==> src/rtl/pmd85_kbd_pkg.sv <==
// rtl/pmd85_kbd_pkg.sv - shared types and constants for the PMD85 keyboard matrix
package pmd85_kbd_pkg;

    localparam int NUM_COLS = 15;
    localparam int NUM_ROWS = 5;
    localparam logic [3:0] COL_NONE = 4'd15;

    localparam logic [7:0] SC_LSHIFT = 8'h12;
    localparam logic [7:0] SC_RSHIFT = 8'h59;
    localparam logic [7:0] SC_ESC    = 8'h76;
    localparam logic [7:0] SC_LCTRL  = 8'h14;
    localparam logic [7:0] SC_LALT   = 8'h11;
    localparam logic [7:0] SC_DEL    = 8'h71;

    typedef struct packed {
        logic       valid;
        logic [3:0] col;
        logic [2:0] row;
        logic       is_shift;
        logic       is_stop;
    } keymap_t;

    typedef enum logic [1:0] {
        RK_IDLE  = 2'd0,
        RK_ARMED = 2'd1,
        RK_PULSE = 2'd2,
        RK_WAIT  = 2'd3
    } rk_state_t;

    function automatic keymap_t key_at(input int c, input int r);
        key_at = '{valid: 1'b1, col: 4'(c), row: 3'(r), is_shift: 1'b0, is_stop: 1'b0};
    endfunction

endpackage

==> src/rtl/pmd85_keyboard_matrix_if.sv <==
// rtl/pmd85_keyboard_matrix_if.sv - keyboard event input and 8255-side matrix outputs
interface pmd85_keyboard_matrix_if;
    logic [10:0] ps2_key;
    logic [3:0]  col_sel;
    logic [4:0]  row_n;
    logic        shift_n;
    logic        stop_n;
    logic        reset_req;

    modport master (output ps2_key, col_sel, input row_n, shift_n, stop_n, reset_req);
    modport slave  (input ps2_key, col_sel, output row_n, shift_n, stop_n, reset_req);
endinterface

==> src/rtl/pmd85_kbd_keymap.sv <==
// rtl/pmd85_kbd_keymap.sv - combinational PS/2 set-2 scancode to PMD85 matrix position decoder
module pmd85_kbd_keymap
    import pmd85_kbd_pkg::*;
(
    input  logic       i_extended,
    input  logic [7:0] i_scancode,
    output keymap_t    o_map
);

    // Un-prefixed keypad codes share values with E0 cursor codes; the extended bit keeps them apart.
    always_comb begin
        o_map = '0;
        case ({i_extended, i_scancode})
            9'h012, 9'h059: o_map = '{valid: 1'b1, col: 4'd0, row: 3'd0, is_shift: 1'b1, is_stop: 1'b0};
            9'h076:         o_map = '{valid: 1'b1, col: 4'd0, row: 3'd0, is_shift: 1'b0, is_stop: 1'b1};
            9'h005: o_map = key_at(0, 0);   9'h006: o_map = key_at(1, 0);
            9'h004: o_map = key_at(2, 0);   9'h00C: o_map = key_at(3, 0);
            9'h003: o_map = key_at(4, 0);   9'h00B: o_map = key_at(5, 0);
            9'h083: o_map = key_at(6, 0);   9'h00A: o_map = key_at(7, 0);
            9'h001: o_map = key_at(8, 0);   9'h009: o_map = key_at(9, 0);
            9'h078: o_map = key_at(10, 0);  9'h007: o_map = key_at(11, 0);
            9'h016: o_map = key_at(0, 1);   9'h01E: o_map = key_at(1, 1);
            9'h026: o_map = key_at(2, 1);   9'h025: o_map = key_at(3, 1);
            9'h02E: o_map = key_at(4, 1);   9'h036: o_map = key_at(5, 1);
            9'h03D: o_map = key_at(6, 1);   9'h03E: o_map = key_at(7, 1);
            9'h046: o_map = key_at(8, 1);   9'h045: o_map = key_at(9, 1);
            9'h04E: o_map = key_at(10, 1);  9'h055: o_map = key_at(11, 1);
            9'h066: o_map = key_at(12, 1);
            9'h072: o_map = key_at(1, 1);   9'h06B: o_map = key_at(3, 1);
            9'h074: o_map = key_at(5, 1);   9'h06C: o_map = key_at(6, 1);
            9'h075: o_map = key_at(7, 1);
            9'h015: o_map = key_at(0, 2);   9'h01D: o_map = key_at(1, 2);
            9'h024: o_map = key_at(2, 2);   9'h02D: o_map = key_at(3, 2);
            9'h02C: o_map = key_at(4, 2);   9'h035: o_map = key_at(5, 2);
            9'h03C: o_map = key_at(6, 2);   9'h043: o_map = key_at(7, 2);
            9'h044: o_map = key_at(8, 2);   9'h04D: o_map = key_at(9, 2);
            9'h054: o_map = key_at(10, 2);  9'h05B: o_map = key_at(11, 2);
            9'h05A, 9'h15A: o_map = key_at(12, 2);
            9'h01C: o_map = key_at(0, 3);   9'h01B: o_map = key_at(1, 3);
            9'h023: o_map = key_at(2, 3);   9'h02B: o_map = key_at(3, 3);
            9'h034: o_map = key_at(4, 3);   9'h033: o_map = key_at(5, 3);
            9'h03B: o_map = key_at(6, 3);   9'h042: o_map = key_at(7, 3);
            9'h04B: o_map = key_at(8, 3);   9'h04C: o_map = key_at(9, 3);
            9'h052: o_map = key_at(10, 3);
            9'h01A: o_map = key_at(0, 4);   9'h022: o_map = key_at(1, 4);
            9'h021: o_map = key_at(2, 4);   9'h02A: o_map = key_at(3, 4);
            9'h032: o_map = key_at(4, 4);   9'h031: o_map = key_at(5, 4);
            9'h03A: o_map = key_at(6, 4);   9'h041: o_map = key_at(7, 4);
            9'h049: o_map = key_at(8, 4);   9'h04A: o_map = key_at(9, 4);
            9'h071: o_map = key_at(8, 4);   9'h029: o_map = key_at(10, 4);
            9'h175: o_map = key_at(12, 3);  9'h172: o_map = key_at(12, 4);
            9'h16B: o_map = key_at(13, 3);  9'h174: o_map = key_at(13, 4);
            9'h16C: o_map = key_at(14, 0);  9'h171: o_map = key_at(14, 1);
            default: o_map = '0;
        endcase
    end

endmodule

==> src/rtl/pmd85_keyboard_matrix.sv <==
// rtl/pmd85_keyboard_matrix.sv - PS/2 event to PMD85 15x5 key matrix; PMD85_KBD_RESETKEY_EN adds Ctrl+Alt+Del reset pulse
module pmd85_keyboard_matrix
    import pmd85_kbd_pkg::*;
(
    input  logic                      clk_sys,
    input  logic                      reset,
    pmd85_keyboard_matrix_if.slave    kbd
);

    logic                               r_toggle;
    logic                               r_evt_vld;
    logic [9:0]                         r_evt_key;
    logic [NUM_COLS-1:0][NUM_ROWS-1:0]  r_matrix;
    logic [1:0]                         r_shift;
    logic                               r_stop;
    logic [NUM_ROWS-1:0]                r_row_n;
    keymap_t                            w_map;
    logic                               w_evt_press;
    logic [15:0][NUM_ROWS-1:0]          w_cols;

    pmd85_kbd_keymap u_keymap (
        .i_extended (r_evt_key[8]),
        .i_scancode (r_evt_key[7:0]),
        .o_map      (w_map)
    );

    assign w_evt_press = r_evt_key[9];
    // Pad to 16 columns so col_sel can index directly; the pad column reads as released.
    assign w_cols      = {{((16 - NUM_COLS) * NUM_ROWS){1'b0}}, r_matrix};

    always_ff @(posedge clk_sys) begin
        if (reset) begin
            r_toggle  <= kbd.ps2_key[10];
            r_evt_vld <= 1'b0;
            r_evt_key <= '0;
            r_matrix  <= '0;
            r_shift   <= '0;
            r_stop    <= 1'b0;
            r_row_n   <= '1;
        end else begin
            r_toggle  <= kbd.ps2_key[10];
            r_evt_vld <= (kbd.ps2_key[10] != r_toggle);
            r_evt_key <= kbd.ps2_key[9:0];
            if (r_evt_vld && w_map.valid) begin
                if (w_map.is_shift) begin
                    r_shift[r_evt_key[7:0] == SC_RSHIFT] <= w_evt_press;
                end else if (w_map.is_stop) begin
                    r_stop <= w_evt_press;
                end else begin
                    for (int c = 0; c < NUM_COLS; c++) begin
                        for (int r = 0; r < NUM_ROWS; r++) begin
                            if (w_map.col == 4'(c) && w_map.row == 3'(r)) begin
                                r_matrix[c][r] <= w_evt_press;
                            end
                        end
                    end
                end
            end
            r_row_n <= (kbd.col_sel == COL_NONE) ? '1 : ~w_cols[kbd.col_sel];
        end
    end

    assign kbd.row_n   = r_row_n;
    assign kbd.shift_n = ~(|r_shift);
    assign kbd.stop_n  = ~r_stop;

`ifdef PMD85_KBD_RESETKEY_EN
    rk_state_t  r_rk_state;
    rk_state_t  w_rk_next;
    logic [3:0] r_rk_cnt;
    logic       r_ctrl;
    logic       r_alt;
    logic       r_del;
    logic       w_del_press;

    assign w_del_press = r_evt_vld && w_evt_press && r_evt_key[8] && (r_evt_key[7:0] == SC_DEL);

    always_ff @(posedge clk_sys) begin
        if (reset) begin
            r_rk_state <= RK_IDLE;
            r_rk_cnt   <= '0;
            r_ctrl     <= 1'b0;
            r_alt      <= 1'b0;
            r_del      <= 1'b0;
        end else begin
            r_rk_state <= w_rk_next;
            r_rk_cnt   <= (r_rk_state == RK_PULSE) ? r_rk_cnt + 4'd1 : 4'd0;
            if (r_evt_vld && !r_evt_key[8] && r_evt_key[7:0] == SC_LCTRL) r_ctrl <= w_evt_press;
            if (r_evt_vld && !r_evt_key[8] && r_evt_key[7:0] == SC_LALT)  r_alt  <= w_evt_press;
            if (r_evt_vld && r_evt_key[8] && r_evt_key[7:0] == SC_DEL)    r_del  <= w_evt_press;
        end
    end

    // WAIT holds until Delete is physically up, so typematic repeats cannot retrigger.
    always_comb begin
        w_rk_next = r_rk_state;
        case (r_rk_state)
            RK_IDLE:  if (w_del_press && r_ctrl && r_alt) w_rk_next = RK_ARMED;
            RK_ARMED: w_rk_next = RK_PULSE;
            RK_PULSE: if (r_rk_cnt == 4'hF) w_rk_next = RK_WAIT;
            RK_WAIT:  if (!r_del) w_rk_next = RK_IDLE;
            default:  w_rk_next = RK_IDLE;
        endcase
    end

    assign kbd.reset_req = (r_rk_state == RK_PULSE);
`else
    assign kbd.reset_req = 1'b0;
`endif

endmodule

==> src/flat_wrapper.sv <==
// flat-port wrapper written by rule: the top's interface ports become plain ports
module pmd85_keyboard_matrix_flat import pmd85_kbd_pkg::*;
  (clk_sys, reset, kbd_ps2_key, kbd_col_sel, kbd_row_n, kbd_shift_n, kbd_stop_n, kbd_reset_req);
  pmd85_keyboard_matrix_if kbd_i ();
  input  logic clk_sys;
  input  logic reset;
  input wire logic [$bits(kbd_i.ps2_key)-1:0] kbd_ps2_key;
  input wire logic [$bits(kbd_i.col_sel)-1:0] kbd_col_sel;
  output wire logic [$bits(kbd_i.row_n)-1:0] kbd_row_n;
  output wire logic [$bits(kbd_i.shift_n)-1:0] kbd_shift_n;
  output wire logic [$bits(kbd_i.stop_n)-1:0] kbd_stop_n;
  output wire logic [$bits(kbd_i.reset_req)-1:0] kbd_reset_req;
  assign kbd_i.ps2_key = kbd_ps2_key;
  assign kbd_i.col_sel = kbd_col_sel;
  assign kbd_row_n = kbd_i.row_n;
  assign kbd_shift_n = kbd_i.shift_n;
  assign kbd_stop_n = kbd_i.stop_n;
  assign kbd_reset_req = kbd_i.reset_req;
  pmd85_keyboard_matrix u_core (.clk_sys(clk_sys), .reset(reset), .kbd(kbd_i));
endmodule
==> config.mk <==
export PLATFORM = ihp-sg13g2
export DESIGN_NAME = pmd85_keyboard_matrix_flat
export DESIGN_NICKNAME = d
export VERILOG_FILES = /design/src/rtl/pmd85_kbd_pkg.sv /design/src/rtl/pmd85_keyboard_matrix_if.sv /design/src/rtl/pmd85_kbd_keymap.sv /design/src/rtl/pmd85_keyboard_matrix.sv /design/src/flat_wrapper.sv
export SDC_FILE = /design/constraint.sdc
export NUM_CORES = 1
export LEC_CHECK = 0
export BUFFER_PORTS_ARGS = -buffer_cell sg13g2_buf_2
export CAP_MARGIN = 20
export CORE_ASPECT_RATIO = 0.75
export CORE_MARGIN = 18
export CORE_UTILIZATION = 55
export DETAILED_ROUTE_END_ITERATION = 8
export MAX_ROUTING_LAYER = Metal4
export PLACE_DENSITY = 0.75
export SLEW_MARGIN = 20
export SYNTH_ARGS = -nofsm -noshare
export SYNTH_HDL_FRONTEND = slang
export SYNTH_SLANG_ARGS = --single-unit
==> constraint.sdc <==
create_clock -name clk_sys -period 1.5 [get_ports clk_sys]
set_clock_uncertainty 0.2 [all_clocks]
set_input_delay 0.15 -clock clk_sys [delete_from_list [all_inputs] [get_ports clk_sys]]
set_output_delay 0.15 -clock clk_sys [all_outputs]
set_load 0.1 [all_outputs]
==> results.json, run 1 <==
{
  "outcome": "finished with violations",
  "violations": "fanout limit",
  "synthFlopType": "dfrbpq_1",
  "yosys.area.top_type": "dfrbpq_1",
  "path_class": "register to register",
  "worstHoldStart": "u_core.r_matrix[4]$_SDFFE_PP0P_",
  "rsz0062_at_grt": "yes",
  "post-route-min-period_ps": 1460,
  "end_kind": "register",
  "final-instance-count-excl-fill": 713,
  "grt_pass1_vias": 4593,
  "taps": 0,
  "yosys_warnings": 1,
  "dp_hpwl_um": 15600,
  "cts_tree": "done",
  "finalPower_uw": 5900,
  "clock.fmax_mhz": 685,
  "core_um2": 16200,
  "drc": 0,
  "synth_area_um2": 9090,
  "synth_top_area_share_pct": 46.3,
  "required_ps": 1480,
  "crit_path_start_kind": "register",
  "diodes": 0,
  "worstMarginPinSlew_ps": 345,
  "globalRouteTotalUtil_pct": 14.2,
  "crit-reg2reg-launch": "u_core.r_evt_key[2]$_SDFF_PP0_",
  "htree_levels": 4,
  "die-height_um": 147,
  "grt_overflow": 0,
  "yosys-top-cells-area": "dfrbpq_1 (46%), a21oi_1 (6.5%), o21ai_1 (6.1%), nand3_1 (5.9%), mux4_1 (5.0%)",
  "cts_buffer_depth": 2,
  "fin_nets": 722,
  "layout-drive-gt1-share_pct": 12.6,
  "cp.arrival_ps": 1440,
  "critPathMaxFanout": 7,
  "core.rowCount": 29,
  "clk_latency_ps": 300,
  "whs_path_depth": 2,
  "synth-seq-cells": 86,
  "finalCritPeriodShare_pct": 97.3,
  "gp_congestion": 0.600,
  "final-hold-violation-count": 0,
  "yosysSeqAreaShare_pct": 46.3,
  "reg2regPathDepth": 5,
  "ctsRootBufferMaster": "buf_8",
  "clk_pin_slew_ps": 30,
  "port_buffers": 23,
  "numCtsBuffers": 17,
  "startpoint": "u_core.r_evt_key[2]$_SDFF_PP0_",
  "seqCellArea_um2": 4210,
  "drt_iter0_drc": 453,
  "hp-class": "register to register",
  "multi_input_area_um2": 4310,
  "wl_per_cell_um": 28.4,
  "via_per_inst": 6.37,
  "postSynthAreaPerCell_um2": 16.8,
  "utilization_pct": 68.7,
  "area_growth_pct": 22.5,
  "synth.most_common_cell": "dfrbpq_1",
  "drv_slew": 0,
  "ir_worst_vdd_mv": 8.02,
  "max_slew_margin_pct": 86.2,
  "synthTopCellsByCount": "dfrbpq_1 (86), a21oi_1 (65), o21ai_1 (61), nand3_1 (59), buf_1 (33)",
  "grt_max_degree": 17,
  "dp.cells": 665,
  "powerDensity_nw_per_um2": 530,
  "io_pins": 25,
  "drv_cap": 0,
  "syn-instance-count": 541,
  "dieArea_um2": 27200,
  "die-width_um": 184,
  "synth_cell_type_count": 36,
  "setup_viol": 0,
  "leakagePower_uw": 0.389,
  "grt_pass1_wl_um": 31100,
  "cts_num_sinks": 86,
  "start_util_pct": 56.1,
  "dr.pass1.iters": 4,
  "antenna_found_initial": 0,
  "timing.setup.tns_ps": 0,
  "routed_wl_um": 20300,
  "fillers": 741,
  "postRouteAntennaNets": 0,
  "drv_fanout": 1,
  "vias": 4545
}
-- cell usage in the layout, fill, tap and decap left out, types with 2 or more instances in the layout --
cell and count:
mux2_1 20, buf_16 16, and2_1 2, nor4_1 2, buf_1 58, dlygate4sd3_1 14
buf_4 6, nand2_1 6, nand2b_2 3, tiehi 86, or2_1 18, nor3_2 9
a221oi_1 2, inv_1 20, a21o_1 5, nand2b_1 15, nand3b_1 8, a21oi_1 65
nand4_1 9, dfrbpq_1 85, nor4_2 6, or4_1 4, buf_8 3, or3_1 8
mux4_1 12, nor3_1 9, a22oi_1 4, nor2b_1 25, o21ai_1 61, nor2_2 7
nor2_1 22, nand3_1 59, buf_2 35
-- state kept, by name, indices dropped and copies added (netlist names) --
signal	cells
u_core.r_matrix	66
u_core.r_evt_key	10
u_core.kbd.row_n	5
u_core.r_shift	2
u_core.r_evt_vld	1
u_core.r_stop	1
u_core.r_toggle	1
-- path summary, 6_finish.rpt --
path / end / slack (ps)
max: u_core.r_matrix[62]$_SDFFE_PP0P_ / 40
max reg2reg: u_core.r_matrix[62]$_SDFFE_PP0P_ / 40
min reg2reg: u_core.r_matrix[4]$_SDFFE_PP0P_ / 110
min: u_core.r_matrix[4]$_SDFFE_PP0P_ / 110
-- per-stage QoR --
step / instance area (µm²) / worst slack [ps] / hold slack (ps)
6_report: 11100 / 40.7 / 108
5_1_grt: 11100 / -26.4 / 115
4_1_cts: 10900 / 13.5 / 105
3_5_place_dp: 9900 / 27.5 / 54.7
3_3_place_gp: 9890 / 22.4 / 52.4
2_1_floorplan: 9710 / 283 / -17.8
-- power breakdown --
part	total [µW]	internal [µW]	switching, µW
combinational	397	156	241
sequential	3130	3110	21.0
clock	2370	1620	756
total	5900	4880	1020
-- area by class of cell --
class | instances | share of cell area [%]
Sequential cell | 86 | 37.9
Tie cell | 87 | 5.67
Clock inverter | 10 | 0.489
Clock buffer | 17 | 6.73
Inverter | 11 | 0.554
Timing Repair Buffer | 116 | 10.0
Multi-Input combinational cell | 386 | 38.7
-- layer usage --
layer / global-route usage, % / wire length [µm] / vias to the layer above
Metal1: - / - / 2250
Metal3: 17.7 / 9710 / 175
Metal4: 0.216 / 968 / 0
Metal5: - / 0 / -
Metal2: 23.8 / 9580 / 2120
-- worst max-delay path, cell delays in order, from the launching register on --
cell and delay (ps):
dfrbpq_1 230, buf_2 130, nand2b_1 260, nor4_2 240
mux2_1 210, nor2b_1 70
-- logic make-up (layout without fill, tap and decap cells) --
| kind of cell | after synthesis | in the layout | share of synthesized area, % |
|---|---|---|---|
| AO/OA/AOI/OAI | 137 | 137 | 14.1 |
| other | 2 | 87 | 0.160 |
| buffers and inverters | 67 | 154 | 7.16 |
| multiplexers | 32 | 32 | 9.02 |
| XOR/XNOR | 2 | 2 | 0.319 |
| AND/OR/NAND/NOR | 215 | 215 | 22.9 |
| flip-flops | 86 | 86 | 46.3 |
-- what timing repair did --
action | CTS | global route
hold buffers | 15 | 0
gates resized for setup | 0 | 22
setup buffers | 0 | 6
endpoints found under the setup margin | 0 | 39
endpoints found under the hold margin | 23 | 0
Power figures use the tool's default switching activity.
==> run 2, diff against run 1 <==
CORE_UTILIZATION = 45   (was 55)
PLACE_DENSITY = default   (was 0.75)
==> run 2 against run 1 <==
  * The run still ends with fanout limit unresolved
  * Sequential share of layout area increased by 0.13 points
  * Hold slack improved by 2.8 ps
  * Critical path depth up 3
  * Routed wire length up 0.67%
  * Sequential cell count unchanged
  * Via count increased by 0.40%
  * Setup slack worse by 10 ps
  * Clock-buffer cell count unchanged
  * Highest routed layer unchanged
==> results.json, run 2 (same netlist as run 1, synthesis figures left out) <==
{
  "p_comb_share_pct": 6.7,
  "grt_max_degree": 17,
  "cts_num_sinks": 86,
  "busiest_layer": "Metal2",
  "start_util_pct": 45.9,
  "dr.pass1.iters": 5,
  "routed_wl_um": 20400,
  "whs_path_depth": 2,
  "grt_overflow": 0,
  "violations": "fanout limit",
  "via_per_inst": 6.37,
  "metal4_length_um": 869,
  "worstHoldStart": "u_core.r_matrix[19]$_SDFFE_PP0P_",
  "core.rowCount": 32,
  "drv_cap": 0,
  "switching_share_pct": 17.0,
  "fin_nets": 725,
  "p_switching_uw": 1000,
  "outcome": "finished with violations",
  "grt_util_metal4_pct": 0.314,
  "clk_latency_ps": 300,
  "numCtsBuffers": 17,
  "antenna_found_initial": 0,
  "core_um2": 19800,
  "dieArea_um2": 31800,
  "drc": 0,
  "crit_path_start_kind": "input port",
  "required_ps": 1480,
  "leakagePower_uw": 0.607,
  "ctsRootBufferMaster": "buf_8",
  "powerDensity_nw_per_um2": 531,
  "internal-power_uw": 4880,
  "fillers": 1070,
  "post-route-min-period_ps": 1470,
  "final-hold-violation-count": 0,
  "htree_levels": 4,
  "die-height_um": 159,
  "setup_viol": 0,
  "worstMarginPinSlew_ps": 349,
  "end_kind": "register",
  "grt_pass1_vias": 4832,
  "vias": 4563,
  "max_slew_margin_pct": 86.1,
  "dp_hpwl_um": 15800,
  "postRouteAntennaNets": 0,
  "cp.arrival_ps": 1450,
  "layout-drive-gt1-share_pct": 10.9,
  "drt_iter0_drc": 407,
  "port_buffers": 23,
  "grt_pass1_wl_um": 32100,
  "rr_endpoint": "u_core.r_matrix[7]$_SDFFE_PP0P_",
  "hp-class": "register to register",
  "drv_slew": 0,
  "seq_power_share_pct": 53.2,
  "clkPwrFrac_pct": 40.1,
  "reg2regPathDepth": 6,
  "final_cell_mix": "dfrbpq_1 (86), tiehi (86), a21oi_1 (65)",
  "taps": 0,
  "wl_per_cell_um": 28.5,
  "die-width_um": 200,
  "clk_pin_slew_ps": 30,
  "clock.fmax_mhz": 680,
  "cts_buffer_depth": 2,
  "drv_fanout": 1,
  "crit-reg2reg-launch": "u_core.r_evt_key[3]$_SDFF_PP0_",
  "diodes": 0,
  "whs_endpoint": "u_core.r_matrix[19]$_SDFFE_PP0P_",
  "largest_reg_flops": 66,
  "critPathMaxFanout": 7,
  "metal3_length_um": 10200,
  "finalPower_uw": 5890,
  "metal3_usage_pct": 16.0,
  "cts_tree": "done",
  "rrSetupSlack_ps": 50,
  "finalCritPeriodShare_pct": 98.0,
  "globalRouteTotalUtil_pct": 12.1,
  "path_class": "input port to register",
  "area_growth_pct": 22.0,
  "gp_congestion": 0.618,
  "io_pins": 25,
  "timing.setup.tns_ps": 0,
  "ir_worst_vdd_mv": 15.7,
  "metal2_usage_pct": 19.1,
  "top_register": "u_core.r_matrix",
  "drt-metal2-wl_um": 9350
}
## run 2: cell types whose count changed in the layout (fill, tap and decap cells not counted), sizes merged
| cell | change |
|---|---|
| dlygate4sd2 | -1 |
| dlygate4sd3 | +2 |
| buf | +2 |
## run 2: worst max path at each step
stage,endpoint,cells after the start,slack (ps),from
floorplan,u_core.r_matrix[55]$_SDFFE_PP0P_,6,280,u_core.r_evt_key[6]$_SDFF_PP0_
global placement,u_core.r_matrix[62]$_SDFFE_PP0P_,4,-30,u_core.r_evt_key[1]$_SDFF_PP0_
detailed placement,u_core.r_matrix[62]$_SDFFE_PP0P_,4,-20,u_core.r_evt_key[1]$_SDFF_PP0_
CTS,u_core.r_matrix[61]$_SDFFE_PP0P_,4,30,u_core.r_evt_key[1]$_SDFF_PP0_
global route,u_core.r_matrix[43]$_SDFFE_PP0P_,5,-30,u_core.r_evt_key[1]$_SDFF_PP0_
finish,u_core.kbd.row_n[4]$_SDFF_PP1_,8,30,kbd_col_sel[3]
## run 2: metal layers
layer	vias to the layer above	share of wire, %
Metal1	2263	-
Metal3	163	50
Metal4	0	4.3
Metal5	-	0
Metal2	2137	46
## run 2: cell type report
class / count / area (µm²) / share of cell area, %
multi-input combinational: 386 / 4260 / 38.4
inverter: 11 / 61.7 / 0.556
clock buffer: 17 / 749 / 6.76
clock inverter: 10 / 54.4 / 0.491
timing repair buffer: 119 / 1120 / 10.1
sequential: 86 / 4210 / 38.0
tie: 87 / 631 / 5.69
## run 2: power by group through the flow
stage          logic, µW  clock network (µW)  registers, µW
2_1_floorplan        268                   0           3160
3_3_place_gp         347                   0           3160
3_5_place_dp         350                   0           3160
4_1_cts              378                2400           3130
5_1_grt              423                2500           3130
6_report             394                2360           3130
## run 2: through the flow
step                      hold slack, ps  setup WS (ps)  instances  utilization (%)  area, µm²
after floorplan                    -17.8            283        626                -       9710
after global placement              53.3          -28.3        672             50.3       9960
after detailed placement            59.3          -16.9        672             50.3       9960
after CTS                            110           31.4        715             55.8      11000
after global routing                 117          -25.2        716             56.0      11100
final                                111           30.5        716             56.0      11100
## run 2: critical path, stage by stage
cell	delay (ps)
dlygate4sd3_1	360
buf_2	110
buf_2	110
nand2b_1	60
a221oi_1	50
nor3_1	150
o21ai_1	70
dlygate4sd3_1	390
## run 2: repair_timing
action	CTS	global route
endpoints found under the hold margin	25	0
setup endpoints to repair	2	22
resized for setup	2	10
hold buffers	16	0
pin swaps	0	1
setup buffers	0	1
==> run 3, diff against run 2 <==
CELL_PAD_IN_SITES_DETAIL_PLACEMENT = 1   (was default)
CELL_PAD_IN_SITES_GLOBAL_PLACEMENT = 1   (was default)
PLACE_DENSITY_LB_ADDON = 0.1   (was default)
==> run 3 against run 2 <==
  * The flow still finishes with violations (fanout limit)
  * Setup slack improved by 17 ps
  * Cell count increased by 1.1%
  * Fmax increased by 1.2%
  * Critical endpoint is now u_core.r_matrix[64]$_SDFFE_PP0P_
  * Non-clock buffer count increased by 8
  * Routed wire length increased by 13%
  * Critical path depth decreased by 2
  * Total power increased by 0.55%
  * Die area unchanged
==> results.json, run 3 (same netlist as run 1, synthesis figures left out) <==
{
  "powerDensity_nw_per_um2": 530,
  "timing.setup.tns_ps": 0,
  "core_um2": 19800,
  "die-width_um": 200,
  "final_common_cell": "tiehi",
  "cp.arrival_ps": 1420,
  "grt_pass1_wl_um": 35100,
  "globalRouteTotalUtil_pct": 13.5,
  "cts_tree": "done",
  "slowest_delay_ps": 240,
  "critPathMaxFanout": 6,
  "rsz0062_at_grt": "yes",
  "clock.fmax_mhz": 689,
  "max_slew_margin_pct": 88.3,
  "port_buffers": 23,
  "postPlaceCellArea_um2": 10000,
  "cts_num_sinks": 86,
  "worstPathCellList": "nand2b_1 > buf_1 > nor3_2 > buf_1 > nand3_1 > a21oi_1",
  "drv_slew": 0,
  "outcome": "finished with violations",
  "area_growth_pct": 23.0,
  "clk_pin_slew_ps": 30,
  "worstMarginPinSlew_ps": 293,
  "antenna_found_initial": 0,
  "via_per_inst": 6.25,
  "ir_worst_vdd_mv": 8.73,
  "wl_per_cell_um": 31.7,
  "required_ps": 1470,
  "numCtsBuffers": 17,
  "core.rowCount": 32,
  "drc": 0,
  "critPathMostFrequentCell": "buf_1",
  "finalCritPeriodShare_pct": 96.8,
  "crit_path_top_delay_cell": "dfrbpq_1",
  "cts_buffer_depth": 2,
  "ctsRootBufferMaster": "buf_8",
  "htree_levels": 4,
  "drv_cap": 0,
  "grt_overflow": 0,
  "final_cell_mix": "tiehi (86), dfrbpq_1 (84), buf_1 (72)",
  "setup_viol": 0,
  "grt_max_degree": 17,
  "vias": 4528,
  "drv_fanout": 1,
  "end_kind": "register",
  "dr.pass1.iters": 4,
  "clk_latency_ps": 300,
  "largest_reg_flops": 66,
  "taps": 0,
  "start_util_pct": 45.9,
  "routed_wl_um": 23000,
  "path_class": "register to register",
  "die-height_um": 159,
  "layout-drive-gt1-share_pct": 12.0,
  "hp-class": "input port to register",
  "diodes": 0,
  "postRouteAntennaNets": 0,
  "leakagePower_uw": 0.529,
  "grt_pass1_vias": 4814,
  "crit_path_start_kind": "register",
  "io_pins": 25,
  "stdcell_area_um2": 11200,
  "final-hold-violation-count": 0,
  "fin_nets": 733,
  "gp_congestion": 0.581,
  "drt_iter0_drc": 258,
  "post-route-min-period_ps": 1450,
  "dieArea_um2": 31800,
  "top_register": "u_core.r_matrix",
  "violations": "fanout limit",
  "dp_hpwl_um": 17800
}
[run 3: stage by stage]
step	hold slack [ps]	std cells	worst slack, ps	power, µW	util, %
after floorplan	-17.8	626	283	3430	-
after global placement	54.7	676	-75.6	3510	50.5
after detailed placement	57.0	676	-61.6	3520	50.5
after CTS	15.8	718	7.60	5930	55.8
after global routing	39.2	724	-13.4	6080	56.5
final	41.9	724	47.9	5920	56.5
[run 3: worst paths after layout]
path,endpoint,slack (ps),cells after the start,from
worst max register to register,u_core.r_matrix[64]$_SDFFE_PP0P_,50,6,u_core.r_evt_key[1]$_SDFF_PP0_
worst max-delay path,u_core.r_matrix[64]$_SDFFE_PP0P_,50,6,u_core.r_evt_key[1]$_SDFF_PP0_
worst min-delay path,u_core.kbd.row_n[2]$_SDFF_PP1_,40,3,kbd_col_sel[2]
worst min register to register,u_core.r_matrix[46]$_SDFFE_PP0P_,110,2,u_core.r_matrix[46]$_SDFFE_PP0P_
[run 3: area by class of cell]
type | instances | area [µm²]
clock inverters | 10 | 54.4
multi-input cells | 386 | 4290
clock buffers | 17 | 749
inverters | 11 | 59.9
fillers | 1311 | 8620
tie cells | 87 | 631
flip-flops and latches | 86 | 4220
repair buffers | 127 | 1180
[run 3: what timing repair did]
| item | CTS | global route |
|---|---|---|
| gates resized for setup | 3 | 16 |
| endpoints found under the setup margin | 8 | 42 |
| setup buffers | 2 | 6 |
| hold buffers | 13 | 0 |
| endpoints found under the hold margin | 18 | 0 |
| pin swaps | 0 | 5 |
[run 3: report_power, final]
| part | switching (µW) | internal [µW] |
|---|---|---|
| logic | 249 | 158 |
| clock network | 765 | 1620 |
| registers | 19.2 | 3110 |
[run 3: metal layers]
layer   GRT usage (%)  up-vias  routed length (µm)
Metal1              -     2282                   -
Metal2           23.4     2130               11500
Metal3           16.5      116               10800
Metal4         0.0545        0                 687
Metal5              -        -                   0
[run 3: critical path: cells and delay by family (launching register included)]
kind,cells,cell delay (ps)
flops,1,240
simple gates,3,480
compound gates,1,100
buf+inv,2,310
